$ cat config.mk
export PLATFORM = asap7
export DESIGN_NAME = read_ctrl_sync_level
export DESIGN_NICKNAME = d
export VERILOG_FILES = /design/src/rtl/read_ctrl_sync_level.sv
export SDC_FILE = /design/constraint.sdc
export NUM_CORES = 1
export LEC_CHECK = 0
export BUFFER_PORTS_ARGS = -buffer_cell BUFx2_ASAP7_75t_R
export CORE_MARGIN = 1.2
export CORE_UTILIZATION = 45
export CORNER = TC
export CTS_CLUSTER_DIAMETER = 15
export DETAILED_ROUTE_END_ITERATION = 12
export PLACE_DENSITY_LB_ADDON = 0.15
export SYNTH_ARGS = -nofsm -noshare
export SYNTH_HDL_FRONTEND = slang
export SYNTH_SLANG_ARGS = --single-unit
$ cat constraint.sdc
# times in ps, capacitances in fF
create_clock -name rclk -period 1090 [get_ports rclk]
set_input_delay 163.5 -clock rclk [delete_from_list [all_inputs] [get_ports rclk]]
set_output_delay 163.5 -clock rclk [all_outputs]
set_load 0.5 [all_outputs]
$ cat src/rtl/read_ctrl_sync_level.sv
// read_ctrl_sync_level: FIFO read-side controller; syncs wptr_async into rclk, owns read pointers, drives rpop/raddr/rptr, registered rempty/ralmost_empty/rlevel and sticky runderflow
module read_ctrl_sync_level #(
  parameter int ADDRESS_SIZE = 4,
  parameter int SYNC_STAGES  = 2
) (
  input  logic                    rclk,
  input  logic                    rreset,
  input  logic [ADDRESS_SIZE:0]   wptr_async,
  input  logic                    rinc,
  input  logic [ADDRESS_SIZE:0]   ae_thresh,
  input  logic                    clr_underflow,
  output logic                    rpop,
  output logic [ADDRESS_SIZE-1:0] raddr,
  output logic [ADDRESS_SIZE:0]   rptr,
  output logic                    rempty,
  output logic                    ralmost_empty,
  output logic [ADDRESS_SIZE:0]   rlevel,
  output logic                    runderflow
);
  logic [ADDRESS_SIZE:0] sync_q [SYNC_STAGES];
  logic [ADDRESS_SIZE:0] wptr_sync, wbin_sync, rbin, rbin_next, rgray_next, level_next;
  assign wptr_sync = sync_q[SYNC_STAGES-1];
  for (genvar k = 0; k <= ADDRESS_SIZE; k++) begin : g2b
    assign wbin_sync[k] = ^wptr_sync[ADDRESS_SIZE:k];
  end
  assign rpop       = rinc & ~rempty;
  assign rbin_next  = rbin + {{ADDRESS_SIZE{1'b0}}, rpop};
  assign rgray_next = (rbin_next >> 1) ^ rbin_next;
  assign level_next = wbin_sync - rbin_next;
  assign raddr      = rbin[ADDRESS_SIZE-1:0];
  always_ff @(posedge rclk) begin
    if (rreset) begin
      for (int i = 0; i < SYNC_STAGES; i++) sync_q[i] <= '0;
      rbin          <= '0;
      rptr          <= '0;
      rempty        <= 1'b1;
      ralmost_empty <= 1'b1;
      rlevel        <= '0;
      runderflow    <= 1'b0;
    end else begin
      sync_q[0] <= wptr_async;
      for (int i = 1; i < SYNC_STAGES; i++) sync_q[i] <= sync_q[i-1];
      rbin          <= rbin_next;
      rptr          <= rgray_next;
      rempty        <= rgray_next == wptr_sync;
      ralmost_empty <= level_next <= ae_thresh;
      rlevel        <= level_next;
      runderflow    <= (rinc & rempty) | (runderflow & ~clr_underflow);
    end
  end
endmodule

Word-level counts from Yosys, hierarchy flattened
Memory sizes are Yosys's and may differ from the RTL's.
Cells that the tools add are included.
Storage, ports and cells
  flip-flop bits (word level): 18
  RAM bits: 10
  bits of input ports: 14
  output and inout port bits: 18
  word-level logic and storage cells: 29
  memories kept: 1
Memory list
  sync_q: words 2, bits a word 5, read ports 2, clocked after Yosys merged registers in 0, wr ports 2, RTL line 20  | logic [ADDRESS_SIZE:0] sync_q [SYNC_STAGES];
Cells by class
  add/subtract/negate cells: 2
  magnitude comparators: 1
  equality and inequality tests: 1
  muxes and demuxes: 5
  bitwise operators: 9
  reduce and logical (&&, ||, !) cells: 4
Operators with widths (count)
  $mux 5: 2
  $add 5x1->5: 1
  $eq 5x5->1: 1
  $le 5x5->1: 1
  $reduce_xor 5->1: 1
  $sub 5x5->5: 1
  $xor 4x5->5: 1
  $reduce_xor 4->1: 1
  $and 1x1->1: 3
  $mux 1: 3
  $or 1x1->1: 3
  $reduce_xor 3->1: 1
  $not 1->1: 2
  $reduce_xor 2->1: 1

Depth between registers and ports, before layout
  word-level depth: 5
  depth in mapped cells: 14
  depth with buffers taken out: 14

Least setup slack after synthesis
No wires, ideal clock.
  path kind: input -> register
  start: input port rinc
  end: register ralmost_empty
  setup time: 5.9 ps
  arrival: 549.6 ps
  data required time: 1084.1 ps
  slack: 534.5 ps
  stages: 14
  path buffers: 0
  path through: NAND2x2 -> INVx4 -> NAND2x1 -> AND2x2 -> NAND2x1 -> FAx1 -> INVx1 -> FAx1 -> XOR2x2 -> OR4x1 -> OA211x2 -> OA33x2 -> OA211x2 -> OA22x2
On the way
  word-level cells in the longest chain between the ends: 4
Ends and longest elaborated chain
  start, declared: RTL line 9  | input logic rinc,
  $and 1x1->1: RTL line 26  | assign rpop = rinc & ~rempty;
  net rpop: RTL line 12  | output logic rpop,
  $add 5x1->5: RTL line 27  | assign rbin_next = rbin + {{ADDRESS_SIZE{1'b0}}, rpop};
  $sub 5x5->5: RTL line 29  | assign level_next = wbin_sync - rbin_next;
  $le 5x5->1: RTL line 46  | ralmost_empty <= level_next <= ae_thresh;
  end signal, assigned: RTL line 46
  end, declared: RTL line 16  | output logic ralmost_empty,
The timed path passes the listed nets, and every way through them passes these cells.
A chain may end at the register's enable or synchronous reset.

Worst setup path in the final report
  start: input port rinc
  end: register ralmost_empty
On the way
  word-level cells in the longest chain between the ends: 4
Ends and longest elaborated chain (RTL line)
  $and 1x1->1: 26
  $add 5x1->5: 27
  $sub 5x5->5: 29
  $le 5x5->1: 46
No other way between the ends.

==> impl_results.md <==
* Largest net degree at the start of global routing at 18
* # port buffers at 31
* Inst Count DP at 219
* Status: finished clean
* Reg-to-reg setup timing slack at 569 ps
* Max Fclk at approximately 1900 MHz
* Max-Cap Viols at 0
* Layout Cells excl Fill at ~220
* Setup_tns at 0 ps
* Share of layout cells above drive strength 1 at 0.446
* Leakage power at 19.9 nW
* Max FO, Critical Path at 6
* Post-Syn Area at 20.0 um2
* CTS buffer count at 3
* Biggest cell delay along the critical path at 41 ps
* WS Path Type: primary input to register
* Endpoints failing setup at 0
* Final wirelength at ~320 um
* Critical Path AT at 590 ps
* Die area at between 80 and 90 um2
* Area delta synth->final at 18.6%
* Hold Crit Start: sync_q[0][2]
* Final nets at 192
* Ys Warns at 1
* H-Tree Depth at 1
* Design area at 23.7 um2
* R2R Path Start: sync_q[0][7]
* Mapped Cells at 143
* Clock sink total at 27
* CP endpoint kind: register
* Endpoint, Worst Hold: sync_q[0][7]
* Library cells used by synthesis at 34
* TritonCTS clock tree: done
* Worst min-delay path class: register to register
* Fin crit period at around 530 ps
* GRT overflow at 0
* Tot Pwr at 65.9 uW
* Dpl hpwl at roughly 270 um
* Ys async rst share at 0
* Drt pass-1 iters at 3
* Via/cell ratio at about 5.5
* # IOs at 32
* Overall Global Routing Usage at 0.0507
* CP required at 1147 ps
* PostCTS Resize Cnt at 0
* Relative slew slack at 0.614
* # DRC at 0
* Power Density at 2790 nW/um2
* DR WL/cell at 1.45 um
* Vias in the first global route at 1223
* Worst-path cell chain: BUFx2, NAND2x2, INVx4, NAND2x1, AND2x2, NAND2x1, FAx1, INVx1, FAx1, XOR2x2, OR4x1, OA211x2, OA33x2, OA211x2, OA22x2
* FF-to-FF End: ralmost_empty
* Synth Flop Type: DFFHQNx1
* Post-synthesis sequential area ratio at 0.394
* Post-CTS Hold Fix Bufs at 0
* Die width at 9.06 um
* Hold Vio Cnt, Final at 0
* Final max-slew violation count at 0
* Post-Syn Area per Cell at 0.140 um2
* Clock Skew at 5.50 ps
* Clock Tree Root: BUFx2
* Post-DP Area at 23.3 um2
* Max VDD drop at 0.613 mV
* Period utilization at 0.488
* Placeable Area at roughly 43 um2
* Routed vias at around 1200
* Ant diodes at 0
* RSZ-0062 raised after global routing: no
* Setup Slack @ Placement at 496 ps
* Yosys reg bits at 27
* Post-CTS setup buffers at 0
* Setup ws final at 558 ps
* Drt initial violations at 21
* Row cnt at 24
* Post-Syn Nets at 159
* Most common cell after layout, fill and taps aside: BUFx2
* Initial Utilization at 0.468
* Worst setup SP type: primary input
* CTS clock-pin slew for the worst setup and hold paths at roughly 52 ps
* Worst-case clock buffer depth at 2
* GP Congestion at between 0.5 and 0.6
* Clock latency on the worst-skew pair at between 50 and 60 ps
* Remaining antenna violation count at 0
* Slew @ Worst Pin at roughly 120 ps
* Most frequent cells in the layout: BUFx2 (34), DFFHQNx1 (27), INVx1 (22)
* Die Y at just over 9 um
* Slowest stage cell, crit path: OA33x2
* First-pass GRT wire length at approximately 520 um
* Hold path depth at 1
* R2r worst-path depth at 13
==> cells by family (layout without fill, tap and decap cells) <==
logic type,count (synthesis),count (layout),synth area share
buffers and inverters,26,58,0.0672
AND/OR/NAND/NOR,51,51,0.243
flip-flops,27,27,0.394
XOR/XNOR,17,17,0.140
adder cells (fa/ha/maj),2,2,0.0205
AO/OA/AOI/OAI,20,20,0.135
==> layer usage <==
| metal | global-route usage | share of wire | wire length (um) |
|---|---|---|---|
| M7 | 0 | 0 | 0 |
| M6 | 0 | 0 | 0 |
| M5 | 0.0188 | 0.046 | 15 |
| M4 | 0.0221 | 0.086 | 28 |
| M3 | 0.104 | 0.50 | 161 |
| M2 | 0.101 | 0.37 | 119 |
==> where the power goes <==
group          internal (mW)  leakage [nW]  switching, mW
clock network        0.00358         0.358         0.0100
registers             0.0320          6.04        0.00108
logic                 0.0101          13.5        0.00906
==> Yosys cell counts, types with 2 or more instances <==
cell type  number  area (um2)
BUFx2           2       0.146
OR3x1           5       0.437
AND2x2         13        1.14
INVx1          22       0.962
NOR3x1          2       0.321
AO21x1          4       0.350
AO211x2         2       0.467
XNOR2x1         3       0.525
XOR2x2          5       0.802
OR2x2           2       0.175
NAND2x1         6       0.525
NOR2x1         11       0.962
OA211x2         4       0.467
DFFHQNx1       27        7.87
OA21x2          2       0.204
XNOR2x2         8        1.28
OR4x1           4       0.408
FAx1            2       0.408
AND3x1          4       0.350
==> worst max-delay path: cells and delay by family <==
| kind | cells | cell delay, ps |
|---|---|---|
| and+or+nand+nor | 5 | 118 |
| AOI/OAI and AO/OA | 4 | 141 |
| xor gates and xnor gates | 1 | 38 |
| adders and majority gates | 2 | 72 |
| buffers and inverters | 3 | 54 |
==> per-stage QoR <==
step,hold slack [ps],util
floorplan,48.9,-
global placement,48.9,0.546
detailed placement,49.2,0.546
CTS,48.6,0.554
global route,50.2,0.554
finish,48.2,0.554
==> worst max-delay path by stage <==
stage / end / cells after the start / from
final: ralmost_empty / 15 / rinc
after global routing: ralmost_empty / 14 / rinc
after CTS: ralmost_empty / 15 / rinc
after detailed placement: ralmost_empty / 15 / rinc
after global placement: ralmost_empty / 15 / rinc
after floorplan: ralmost_empty / 14 / rinc
==> flip-flops by register name (all words and copies together) (netlist names) <==
| name | cells |
|---|---|
| rbin | 5 |
| runderflow | 1 |
| rptr | 4 |
| rlevel | 5 |
| rempty | 1 |
| sync_q | 10 |
| ralmost_empty | 1 |
==> final cells by class <==
type	count	area [um2]
repair buffers	31	2.26
inverters	23	1.05
clock buffers	3	0.219
flip-flops and latches	27	7.87
fillers	235	19.0
well taps	48	1.40
clock inverters	1	0.117
multi-input cells	90	10.7
Power figures use the tool's default switching activity.
